## config.mk

```make
export PLATFORM = asap7
export DESIGN_NAME = flex_arbiter
export DESIGN_NICKNAME = d
export VERILOG_FILES = /design/src/rtl/flex_pkg.sv /design/src/rtl/flex_rr_select.sv /design/src/rtl/flex_arbiter.sv
export SDC_FILE = /design/constraint.sdc
export NUM_CORES = 1
export LEC_CHECK = 0
export ABC_CLOCK_PERIOD_IN_PS = 450
export BUFFER_PORTS_ARGS = -buffer_cell BUFx2_ASAP7_75t_R
export CORE_AREA = 1.2 1.2 14.4 14.6
export CORNER = TC
export DETAILED_ROUTE_END_ITERATION = 6
export DIE_AREA = 0 0 15.6 15.8
export PLACE_DENSITY = 0.5
export RECOVER_POWER = 50
export SLEW_MARGIN = 5
export SYNTH_ARGS = -nofsm -noshare
export SYNTH_HDL_FRONTEND = slang
export SYNTH_SLANG_ARGS = --single-unit
```

## constraint.sdc

```tcl
# times in ps, capacitances in fF
create_clock -name clock -period 450 [get_ports clock]
set_input_delay 45 -clock clock [delete_from_list [all_inputs] [get_ports clock]]
set_output_delay 45 -clock clock [all_outputs]
set_load 0.5 [all_outputs]
```

## src/rtl/flex_pkg.sv

```systemverilog
// Shared definitions for the flex primary bus blocks: arbiter FSM states and
// the round-robin wrap helper.
`ifndef BB_ADDR_BUS_WIDTH
`define BB_ADDR_BUS_WIDTH 16
`endif
`ifndef BB_DATA_BUS_WIDTH
`define BB_DATA_BUS_WIDTH 16
`endif

package flex_pkg;

  typedef enum logic [1:0] {
    ST_IDLE    = 2'd0,
    ST_ACCESS  = 2'd1,
    ST_HOLD    = 2'd2,
    ST_RELEASE = 2'd3
  } flex_state_e;

  // Next requester index after idx, wrapping at n.
  function automatic int rr_next(input int idx, input int n);
    return (idx + 1 >= n) ? 0 : idx + 1;
  endfunction

endpackage

```

## src/rtl/flex_rr_select.sv

```systemverilog
// Combinational round-robin pick: first requester found searching upward from
// last+1 with wrap. valid is low when no request is present.
module flex_rr_select
  import flex_pkg::*;
#(
  parameter int N  = 2,
  parameter int GW = (N > 1) ? $clog2(N) : 1
) (
  input  logic [N-1:0]  req,
  input  logic [GW-1:0] last,
  output logic [GW-1:0] idx,
  output logic          valid
);

  always_comb begin
    logic [GW-1:0] cand;
    idx   = '0;
    valid = 1'b0;
    cand  = GW'(rr_next(int'(last), N));
    for (int k = 0; k < N; k++) begin
      if (!valid && req[cand]) begin
        idx   = cand;
        valid = 1'b1;
      end
      cand = GW'(rr_next(int'(cand), N));
    end
  end

endmodule

```

## src/rtl/flex_arbiter.sv

```systemverilog
// Round-robin arbiter sharing one flex primary bus among nr_masters requesters,
// holding each transfer until its owner releases it and timing out unmapped accesses.
module flex_arbiter
  import flex_pkg::*;
#(
  parameter int addr_bus_width = `BB_ADDR_BUS_WIDTH,
  parameter int data_bus_width = `BB_DATA_BUS_WIDTH,
  parameter int nr_masters     = 2,
  parameter int timeout_cycles = 255,
  localparam int GW = (nr_masters > 1) ? $clog2(nr_masters) : 1,
  localparam int CW = $clog2(timeout_cycles + 1)
) (
  input  logic                                 clock,
  input  logic                                 reset,
  input  logic [nr_masters*addr_bus_width-1:0] m_addr,
  input  logic [nr_masters*data_bus_width-1:0] m_data_w,
  input  logic [nr_masters-1:0]                m_addr_strobe,
  input  logic [nr_masters-1:0]                m_read_trg,
  input  logic [nr_masters-1:0]                m_write_trg,
  output logic [nr_masters-1:0]                m_dtack,
  output logic [nr_masters-1:0]                m_data_r_act,
  output logic [nr_masters-1:0]                m_timeout,
  output logic [data_bus_width-1:0]            m_data_r,
  output logic [addr_bus_width-1:0]            addr,
  output logic [data_bus_width-1:0]            data_w,
  output logic                                 addr_strobe,
  output logic                                 read_trg,
  output logic                                 write_trg,
  input  logic [data_bus_width-1:0]            data_r,
  input  logic                                 data_r_act,
  input  logic                                 dtack,
  output logic [GW-1:0]                        grant
);

  flex_state_e                 state_q, state_d;
  logic [GW-1:0]               grant_q, grant_d;
  logic [addr_bus_width-1:0]   addr_q, addr_d;
  logic [data_bus_width-1:0]   data_w_q, data_w_d;
  logic                        is_rd_q, is_rd_d;
  logic                        strobe_q, strobe_d;
  logic                        rd_trg_q, rd_trg_d;
  logic                        wr_trg_q, wr_trg_d;
  logic [CW-1:0]               cnt_q, cnt_d;
  logic [nr_masters-1:0]       m_dtack_q, m_dtack_d;
  logic [nr_masters-1:0]       m_act_q, m_act_d;
  logic [nr_masters-1:0]       m_to_q, m_to_d;
  logic [data_bus_width-1:0]   m_data_r_q, m_data_r_d;

  logic [nr_masters-1:0] req;
  logic [nr_masters-1:0] g_onehot;
  logic                  g_req;
  logic [GW-1:0]         sel_idx;
  logic                  sel_vld;

  assign req      = m_addr_strobe & (m_read_trg | m_write_trg);
  assign g_req    = req[grant_q];
  assign g_onehot = {{(nr_masters-1){1'b0}}, 1'b1} << grant_q;

  flex_rr_select #(.N(nr_masters), .GW(GW)) u_rr_select (
    .req   (req),
    .last  (grant_q),
    .idx   (sel_idx),
    .valid (sel_vld)
  );

  always_comb begin
    state_d    = state_q;
    grant_d    = grant_q;
    addr_d     = addr_q;
    data_w_d   = data_w_q;
    is_rd_d    = is_rd_q;
    strobe_d   = strobe_q;
    rd_trg_d   = rd_trg_q;
    wr_trg_d   = wr_trg_q;
    cnt_d      = cnt_q;
    m_dtack_d  = m_dtack_q;
    m_act_d    = m_act_q;
    m_to_d     = m_to_q;
    m_data_r_d = m_data_r_q;
    case (state_q)
      ST_IDLE: begin
        strobe_d = 1'b0;
        rd_trg_d = 1'b0;
        wr_trg_d = 1'b0;
        if (sel_vld) begin
          grant_d  = sel_idx;
          addr_d   = m_addr[int'(sel_idx)*addr_bus_width +: addr_bus_width];
          data_w_d = m_data_w[int'(sel_idx)*data_bus_width +: data_bus_width];
          is_rd_d  = m_read_trg[sel_idx];
          cnt_d    = '0;
          state_d  = ST_ACCESS;
        end
      end
      ST_ACCESS: begin
        strobe_d = 1'b1;
        rd_trg_d = is_rd_q;
        wr_trg_d = !is_rd_q;
        // A master that walks away mid-access is never acknowledged.
        if (!g_req) begin
          strobe_d = 1'b0;
          rd_trg_d = 1'b0;
          wr_trg_d = 1'b0;
          state_d  = ST_RELEASE;
        end else if (dtack) begin
          m_data_r_d = data_r;
          m_act_d    = data_r_act ? g_onehot : '0;
          m_dtack_d  = g_onehot;
          state_d    = ST_HOLD;
        end else if (cnt_q == CW'(timeout_cycles - 1)) begin
          m_dtack_d = g_onehot;
          m_to_d    = g_onehot;
          strobe_d  = 1'b0;
          rd_trg_d  = 1'b0;
          wr_trg_d  = 1'b0;
          state_d   = ST_HOLD;
        end else begin
          cnt_d = cnt_q + CW'(1);
        end
      end
      ST_HOLD: begin
        if (!g_req) begin
          m_dtack_d = '0;
          m_act_d   = '0;
          m_to_d    = '0;
          strobe_d  = 1'b0;
          rd_trg_d  = 1'b0;
          wr_trg_d  = 1'b0;
          state_d   = ST_RELEASE;
        end
      end
      ST_RELEASE: begin
        if (!dtack) state_d = ST_IDLE;
      end
      default: state_d = ST_IDLE;
    endcase
  end

  always_ff @(posedge clock) begin
    if (!reset) begin
      state_q    <= ST_IDLE;
      grant_q    <= GW'(nr_masters - 1);
      addr_q     <= '0;
      data_w_q   <= '0;
      is_rd_q    <= 1'b0;
      strobe_q   <= 1'b0;
      rd_trg_q   <= 1'b0;
      wr_trg_q   <= 1'b0;
      cnt_q      <= '0;
      m_dtack_q  <= '0;
      m_act_q    <= '0;
      m_to_q     <= '0;
      m_data_r_q <= '0;
    end else begin
      state_q    <= state_d;
      grant_q    <= grant_d;
      addr_q     <= addr_d;
      data_w_q   <= data_w_d;
      is_rd_q    <= is_rd_d;
      strobe_q   <= strobe_d;
      rd_trg_q   <= rd_trg_d;
      wr_trg_q   <= wr_trg_d;
      cnt_q      <= cnt_d;
      m_dtack_q  <= m_dtack_d;
      m_act_q    <= m_act_d;
      m_to_q     <= m_to_d;
      m_data_r_q <= m_data_r_d;
    end
  end

  assign m_dtack      = m_dtack_q;
  assign m_data_r_act = m_act_q;
  assign m_timeout    = m_to_q;
  assign m_data_r     = m_data_r_q;
  assign addr         = addr_q;
  assign data_w       = data_w_q;
  assign addr_strobe  = strobe_q;
  assign read_trg     = rd_trg_q;
  assign write_trg    = wr_trg_q;
  assign grant        = grant_q;

endmodule

```

==> flow_summary.json, run 1 <==
{
  "reg2reg_depth": 4,
  "hold_start": "data_r_act",
  "post-dp-hpwl_um": 935,
  "gp_congestion": 0.534,
  "root_buffer": "BUFx4",
  "clkLatencyLatePin_ps": 63,
  "timing.rr.start": "state_q[1]",
  "vias_per_cell": 6.07,
  "layout_common_cells": "150 x BUFx2, 73 x AND2x2, 69 x INVx1, 69 x DFFHQNx1, 56 x OA211x2",
  "synthAdderAreaFrac": 0,
  "grt_pass1_wl_um": 1900,
  "design_area_um2": 64.3,
  "synth-warning-count": 1,
  "synth_comb_area_leader": "simple AND/OR/NAND/NOR gates",
  "worst_ep_required_time_ps": 510,
  "crit_arrival_ps": 394,
  "cp-start-kind": "flip-flop",
  "status": "completed",
  "syn_to_final_growth_pct": 26.1,
  "synthDistinctLibCells": 29,
  "track_usage": 0.0609,
  "synth_area_leaders": "DFFHQNx1 39%, OA211x2 13%, AND2x2 13%",
  "slew_headroom": 0.152,
  "synthXorXnorAreaFrac": 0,
  "core_um2": 174,
  "grt_pass1_vias": 3900,
  "vias": 4008,
  "drv_slew": 0,
  "rsz0062_at_grt": "false",
  "power.density_nw_per_um2": 7500,
  "post_dp_cell_area_um2": 62.6,
  "r2r_end": "cnt_q[4]",
  "drt-initial-drc-count": 115,
  "syn-cell-area_um2": 51.0,
  "start_util": 0.294,
  "path_cells": "AND2x2 > OAI21x1 > OA211x2 > OA21x2",
  "cts_buffers": 9,
  "irDropWorstVdd_v": 0.00139,
  "die_area_um2": 246,
  "hold_viol_final": 0,
  "p_leak_nw": 58.9,
  "antennaDiodeCount": 0,
  "min_path_cells": 3,
  "synth_compound_area_frac": 0.203,
  "cp_max_fo": 38,
  "htreeDepth": 3,
  "cts.sinks": 69,
  "synthSimpleGateAreaFrac": 0.301,
  "tns_ps": 0,
  "ant_nets": 0,
  "routed_wl_um": 1240,
  "critical_path_class": "flip-flop to flip-flop",
  "ys_seq_area_frac": 0.395,
  "max_freq_mhz": 2990,
  "cts_tree": "built",
  "fin_crit_sh": 0.743,
  "max_stage_delay_ps": 91,
  "holdPathEnd": "m_data_r_act[1]",
  "crit_path_top_delay_cell": "OA211x2",
  "ys_ff_latch": 69,
  "syn_area_per_cell_um2": 0.120,
  "fin_skew_ps": 4.17,
  "cts_setup_buffers": 0,
  "cp_num_buf_inv": 0,
  "synth_nets": 514,
  "final_nets": 647,
  "num_rows": 49,
  "grt_max_degree": 40,
  "maxCapViolCount": 0,
  "port_buffers": 147,
  "netlist.area_leader.share": 0.395,
  "instances_no_fill": 660,
  "post_cts_resized": 0,
  "num_io_pins": 148,
  "drive_gt1_frac": 0.589,
  "die_h_um": 15.8,
  "mostFrequentLayoutCell": "BUFx2",
  "cts.clk_slew.worst_paths_ps": 21,
  "post-route-drc-count": 0,
  "cts_hold_buffers": 0,
  "finalWorstPathRequiredPeriod_ps": 334,
  "die_w_um": 15.6,
  "firstDrtPassIters": 3,
  "netlist_instances": 424,
  "setup_viol": 0,
  "wl_per_cell_um": 1.88,
  "worst_pin_slew_ps": 272,
  "placed_cells": 644,
  "clk_path_buf_depth": 2,
  "grt_overflow": 0,
  "crit_family": "compound AO/OA/AOI/OAI gates",
  "r2r_setup_slack_ps": 116,
  "hold_class": "primary input to flip-flop",
  "yosysTopAreaCell": "DFFHQNx1",
  "end_kind": "flip-flop"
}
==> cell type report <==
type                            count  area, µm²
Multi-Input combinational cell    259       25.7
Tap cell                           98       2.86
Clock inverter                      2      0.175
Fill cell                         897        109
Clock buffer                       14       1.55
Timing Repair Buffer              149       10.9
Sequential cell                    69       20.1
Inverter                           69       3.02
==> power breakdown <==
group          switching, mW  internal, mW
sequential           0.00833         0.212
clock                 0.0643        0.0631
combinational         0.0615        0.0738
==> registers in the layout, summed over array words and instances, names as in the netlist, 2 cells and up <==
register,cells
addr,16
m_data_r_act,2
cnt_q,8
state_q,2
m_dtack,2
m_data_r,16
data_w,16
m_timeout,2
==> stage by stage <==
stage	util	setup WS, ps	hold WS, ps	total power, mW
finish	0.370	116	21.4	0.483
global route	0.370	103	17.1	0.501
CTS	0.371	114	18.3	0.488
detailed placement	0.361	116	63.9	0.365
global placement	0.361	121	62.8	0.365
floorplan	-	172	55.7	0.324
==> per-layer routing <==
layer  global-route usage  up-vias  wire (µm)
M1                      -     1674          -
M2                  0.139     2031        532
M3                  0.105      231        492
M4                 0.0331       72        145
M5                 0.0241        0         68
M6                      0        0          0
M7                      0        -          0
==> cells in the mapped netlist <==
master	n
OAI21x1	8
BUFx2	24
OA211x2	56
OA21x2	10
AND4x2	1
AND4x1	6
NAND3x2	1
AO32x1	2
INVx2	1
NOR2x1	7
OR2x2	21
BUFx3	1
AO31x2	1
BUFx6f	2
OR3x2	1
AOI221x1	1
OR5x1	2
AOI211x1	1
DFFHQNx1	69
OR2x4	1
AND3x1	9
AO21x1	6
AND2x2	73
NAND2x1	7
OR4x1	4
AOI21x1	3
OR3x1	37
OA22x2	1
INVx1	68
==> worst reg2reg max path: stages (launching register included) <==
cell and delay (ps):
DFFHQNx1 89, AND2x2 35, OAI21x1 88, OA211x2 95
OA21x2 25
==> worst max path at each step <==
stage | startpoint | to | cells after the start
4_1_cts | state_q[1] | cnt_q[4] | 4
6_report | state_q[1] | cnt_q[4] | 4
5_1_grt | grant | m_data_r_act[0] | 5
3_5_place_dp | state_q[1] | cnt_q[4] | 4
2_1_floorplan | cnt_q[3] | m_timeout[0] | 6
3_3_place_gp | state_q[1] | cnt_q[4] | 4
==> kinds of logic after synthesis <==
| group | after synthesis |
|---|---|
| buf+inv | 96 |
| simple gates | 170 |
| compound gates | 89 |
| flops | 69 |
(Power assumes the default switching activity.)
==> run 2, diff against run 1 <==
- ABC_CLOCK_PERIOD_IN_PS: 450 -> 272
- PLACE_DENSITY: 0.5 -> 0.52
- clock period: 450 -> 272 ps (I/O delays scaled with it)
==> flow_summary.json, run 2 (same netlist as run 1, synthesis figures left out) <==
{
  "port_buffers": 147,
  "wl_m3_um": 518,
  "total_power_uw": 809,
  "ant_nets": 0,
  "grt_max_degree": 35,
  "post-route-util": 0.385,
  "firstDrtPassIters": 3,
  "drv_slew": 0,
  "routed_wl_um": 1250,
  "final_nets": 672,
  "rsz0062_at_grt": "true",
  "p_int_uw": 590,
  "cts.clk_slew.worst_paths_ps": 21,
  "clock_power_share": 0.257,
  "grt_pass1_wl_um": 1950,
  "comb_power_share": 0.296,
  "power.density_nw_per_um2": 12100,
  "crit_arrival_ps": 325,
  "hold_class": "primary input to flip-flop",
  "worst_pin_slew_ps": 102,
  "core_um2": 174,
  "instances_no_fill": 684,
  "end_kind": "flip-flop",
  "sw_frac_of_total": 0.270,
  "clkLatencyLatePin_ps": 62,
  "cp_max_fo": 7,
  "max_stage_delay_ps": 55,
  "placed_cells": 666,
  "worst_ep_required_time_ps": 330,
  "finalWorstPathRequiredPeriod_ps": 267,
  "grt_pass1_vias": 4070,
  "switchingPower_uw": 219,
  "setup_viol": 0,
  "root_buffer": "BUFx4",
  "drive_gt1_frac": 0.608,
  "die_h_um": 15.8,
  "worst_slack_ps": 5.14,
  "post_dp_cell_area_um2": 64.9,
  "cp_common_cell": "OR4x1",
  "seq_area_um2": 20.1,
  "irDropWorstVdd_v": 0.00247,
  "post-dp-hpwl_um": 972,
  "hold_viol_final": 0,
  "grt_overflow": 0,
  "maxCapViolCount": 0,
  "cts.sinks": 69,
  "die_w_um": 15.6,
  "die_area_um2": 246,
  "critical_path_class": "flip-flop to flip-flop",
  "wl_per_cell_um": 1.83,
  "track_usage": 0.0619,
  "design_area_um2": 66.8,
  "fin_skew_ps": 3.69,
  "clk_path_buf_depth": 2,
  "cts_tree": "built",
  "drt-initial-drc-count": 56,
  "syn_to_final_growth_pct": 31.0,
  "path_cells": "OR4x1 > OR5x1 > BUFx6f > OR4x1 > AO21x1 > AO32x1",
  "start_util": 0.294,
  "htreeDepth": 3,
  "wl_m2_um": 529,
  "antennaDiodeCount": 0,
  "share_seq_of_total_power": 0.447,
  "dp_slack_ps": 6.49,
  "p_leak_nw": 63.5,
  "slew_headroom": 0.681,
  "mostFrequentLayoutCell": "BUFx2",
  "crit_path_top_delay_cell": "DFFHQNx1",
  "post_cts_resized": 0,
  "multi_input_area_um2": 25.7,
  "route.m4.wl_um": 136,
  "vias_per_cell": 6.02,
  "vias": 4117,
  "fill_cells": 892,
  "cts_buffers": 9,
  "layout_common_cells": "151 x BUFx2, 73 x AND2x2, 69 x DFFHQNx1, 68 x INVx1, 56 x OA211x2",
  "num_rows": 49,
  "num_io_pins": 148,
  "max_freq_mhz": 3750,
  "fin_crit_sh": 0.981,
  "gp_congestion": 0.537,
  "status": "completed",
  "post-route-drc-count": 0,
  "cp-start-kind": "flip-flop"
}
[run 2: cell count changes in the layout (fill, tap and decap cells not counted), sizes merged]
cell / delta
BUF: +26
INV: -2
[run 2: path summary, 6_finish.rpt]
check                           depth (start not counted)  startpoint           end  slack (ps)
worst min register to register                          2  m_dtack[0]    m_dtack[0]          63
worst max-delay path                                    6    cnt_q[3]  m_timeout[0]           5
worst min-delay path                                    3       dtack    state_q[1]          17
worst max register to register                          6    cnt_q[3]  m_timeout[0]           5
[run 2: what timing repair did]
action	CTS	global route
endpoints found under the hold margin	0	1
endpoints found under the setup margin	0	3
setup buffers	0	2
hold buffers	0	1
[run 2: area by class of cell]
type / instances / share of cell area
inverters: 69 / 0.0454
multi-input cells: 259 / 0.385
repair buffers: 174 / 0.201
well taps: 98 / 0.0428
flip-flops and latches: 69 / 0.301
clock buffers: 15 / 0.0249
[run 2: power groups by stage]
stage,Combinational (mW),Sequential (mW),Clock [mW]
2_1_floorplan,0.164,0.373,0
3_3_place_gp,0.242,0.375,0
3_5_place_dp,0.242,0.374,0
4_1_cts,0.243,0.362,0.212
5_1_grt,0.255,0.363,0.223
6_report,0.240,0.362,0.208
[run 2: per-stage QoR]
stage               hold WS, ps  setup TNS [ps]
floorplan                  37.9               0
global placement           62.7               0
detailed placement         63.2               0
CTS                      0.0192               0
global route               12.5          -0.846
finish                     17.4               0
[run 2: per-layer routing]
layer | part of all wire | vias up | track usage
M7 | 0 | - | 0
M1 | - | 1723 | -
M6 | 0 | 0 | 0
M2 | 0.42 | 2101 | 0.138
M3 | 0.41 | 227 | 0.111
M5 | 0.056 | 0 | 0.0252
M4 | 0.11 | 66 | 0.0311
[run 2: worst max-delay path: cells and delay by family (launching register included)]
kind                   cells  cell delay, ps
AND/OR/NAND/NOR            3             125
flip-flops                 1              55
buffers and inverters      1              24
AO/OA/AOI/OAI              2              57
==> run 3, diff against run 2 <==
- CAP_MARGIN: unset -> 20
- CORE_AREA: 1.2 1.2 14.4 14.6 -> 1.2 1.2 14.5 14.7
- DIE_AREA: 0 0 15.6 15.8 -> 0 0 15.7 15.9
- SYNTH_HIERARCHICAL: unset -> 1
- SYNTH_MINIMUM_KEEP_SIZE: unset -> 0
==> flow_summary.json, run 3 <==
{
  "grt_pass1_vias": 4239,
  "hold_class": "primary input to flip-flop",
  "start_util": 0.298,
  "core_um2": 175,
  "path_cells": "INVx2 > AOI21x1 > OR3x2 > OR2x2 > OA211x2",
  "synth_area_leaders": "DFFHQNx1 39%, OA211x2 13%, OR2x2 9.2%",
  "critical_path_class": "flip-flop to flip-flop",
  "post-synth-top-count-cell": "INVx1",
  "slew_headroom": 0.775,
  "async_reset_ff_frac": 0,
  "synthDistinctLibCells": 28,
  "grt_max_degree": 35,
  "crit_path_top_delay_cell": "DFFHQNx1",
  "worst_ep_required_time_ps": 332,
  "post-route-drc-count": 0,
  "dp_slack_ps": 7.04,
  "gp_congestion": 0.543,
  "worst_slack_ps": 8.10,
  "p_leak_nw": 66.8,
  "antennaDiodeCount": 0,
  "reg2reg_depth": 5,
  "num_rows": 49,
  "total_power_uw": 859,
  "netlist.area_leader.share": 0.385,
  "num_io_pins": 148,
  "cts_buffers": 9,
  "die_h_um": 15.9,
  "cts.sinks": 69,
  "die_w_um": 15.7,
  "post-dp-hpwl_um": 1050,
  "yosysTopAreaCell": "DFFHQNx1",
  "max_stage_delay_ps": 66,
  "grt_pass1_wl_um": 2080,
  "netlist_instances": 442,
  "wl_per_cell_um": 1.88,
  "firstDrtPassIters": 3,
  "ant_nets": 0,
  "htreeDepth": 3,
  "root_buffer": "BUFx4",
  "share_seq_of_total_power": 0.419,
  "status": "completed",
  "rsz0062_at_grt": "false",
  "worst_pin_slew_ps": 72.1,
  "max_freq_mhz": 3790,
  "grt_overflow": 0,
  "synth-warning-count": 33,
  "clkLatencyLatePin_ps": 65,
  "r2r_setup_slack_ps": 8,
  "vias_per_cell": 6.10,
  "layout_common_cells": "148 x BUFx2, 74 x INVx1, 69 x DFFHQNx1, 57 x OA211x2, 55 x OR2x2",
  "crit_family": "simple AND/OR/NAND/NOR gates",
  "syn_area_per_cell_um2": 0.118,
  "hold_viol_final": 0,
  "fin_crit_sh": 0.970,
  "maxCapViolCount": 0,
  "clk_path_buf_depth": 2,
  "switchingPower_uw": 255,
  "synth_nets": 532,
  "fill_cells": 927,
  "comb_power_share": 0.302,
  "clock_power_share": 0.279,
  "end_kind": "flip-flop",
  "drv_slew": 0,
  "cts_tree": "built",
  "cp_num_buf_inv": 1,
  "port_buffers": 147,
  "sw_frac_of_total": 0.296,
  "placed_cells": 685,
  "final_nets": 690,
  "multi_input_area_um2": 26.5,
  "syn_to_final_growth_pct": 31.5,
  "power.density_nw_per_um2": 12500,
  "setup_viol": 0,
  "seq_area_um2": 20.1,
  "min_path_cells": 2,
  "tns_ps": 0,
  "irDropWorstVdd_v": 0.00331,
  "track_usage": 0.0654,
  "synth_ff_type": "DFFHQNx1",
  "instances_no_fill": 703,
  "ys_seq_area_frac": 0.385,
  "drive_gt1_frac": 0.608,
  "cp_max_fo": 18,
  "p_int_uw": 605,
  "path_depth": 5,
  "mostFrequentLayoutCell": "BUFx2",
  "finalWorstPathRequiredPeriod_ps": 264,
  "syn-cell-area_um2": 52.2,
  "fin_skew_ps": 4.10,
  "die_area_um2": 250,
  "vias": 4288,
  "ys_ff_latch": 69,
  "crit_arrival_ps": 324,
  "drt-initial-drc-count": 68,
  "synth_common_cells": "74 x INVx1, 69 x DFFHQNx1, 57 x OA211x2, 55 x OR2x2, 43 x AO21x1",
  "routed_wl_um": 1320,
  "cts.clk_slew.worst_paths_ps": 27,
  "cp-start-kind": "flip-flop"
}
-- run 3: worst reg2reg max path: cells and delay by family, from the launching register on --
kind            cells  stage delay, ps
compound gates      2              64
buf+inv             1              30
flops               1              66
simple gates        2             101
-- run 3: metal layers --
| layer | part of all wire | global-route usage | wire (µm) | vias up |
|---|---|---|---|---|
| M1 | - | - | - | 1791 |
| M2 | 0.38 | 0.133 | 500 | 2165 |
| M3 | 0.42 | 0.118 | 554 | 259 |
| M4 | 0.14 | 0.0489 | 189 | 71 |
| M5 | 0.059 | 0.0226 | 78 | 2 |
| M6 | 0 | 0 | 0 | 0 |
| M7 | 0 | 0 | 0 | - |
-- run 3: path summary, 6_finish.rpt --
check,startpoint,endpoint
max reg2reg,grant,m_data_r[1]
max,grant,m_data_r[1]
min,reset,cnt_q[0]
min reg2reg,is_rd_q,write_trg
-- run 3: power groups by stage --
stage                     sequential (mW)  combinational, mW  clock, mW
after floorplan                     0.372              0.178          0
after global placement              0.373              0.262          0
after detailed placement            0.373              0.262          0
after CTS                           0.360              0.263      0.245
after global routing                0.361              0.277      0.254
final                               0.360              0.260      0.240
-- run 3: final cells by class --
cell class / count / share of cell area
multi-input cells: 268 / 0.386
inverters: 76 / 0.0488
clock inverters: 6 / 0.0121
clock buffers: 10 / 0.0197
flip-flops and latches: 69 / 0.293
well taps: 98 / 0.0416
repair buffers: 176 / 0.199
-- run 3: logic make-up (layout without fill, tap and decap cells) --
family / after synthesis / count (layout) / share of synthesized area
AOI/OAI and AO/OA: 132 / 132 / 0.270
buffers and inverters: 105 / 268 / 0.108
DFF: 69 / 69 / 0.385
and+or+nand+nor: 136 / 136 / 0.236
-- run 3: timing repair --
action / CTS / global route
hold buffers: 1 / 0
setup endpoints to repair: 0 / 12
hold endpoints to repair: 2 / 0
resized for setup: 0 / 1
setup buffers: 0 / 1
-- run 3: per-stage QoR --
step	hold slack (ps)	instance area (µm²)	utilization
detailed placement	59.5	66.3	0.379
global route	4.87	68.7	0.392
global placement	58.5	66.3	0.379
finish	4.46	68.7	0.392
CTS	2.22	68.6	0.392
floorplan	51.0	52.3	-
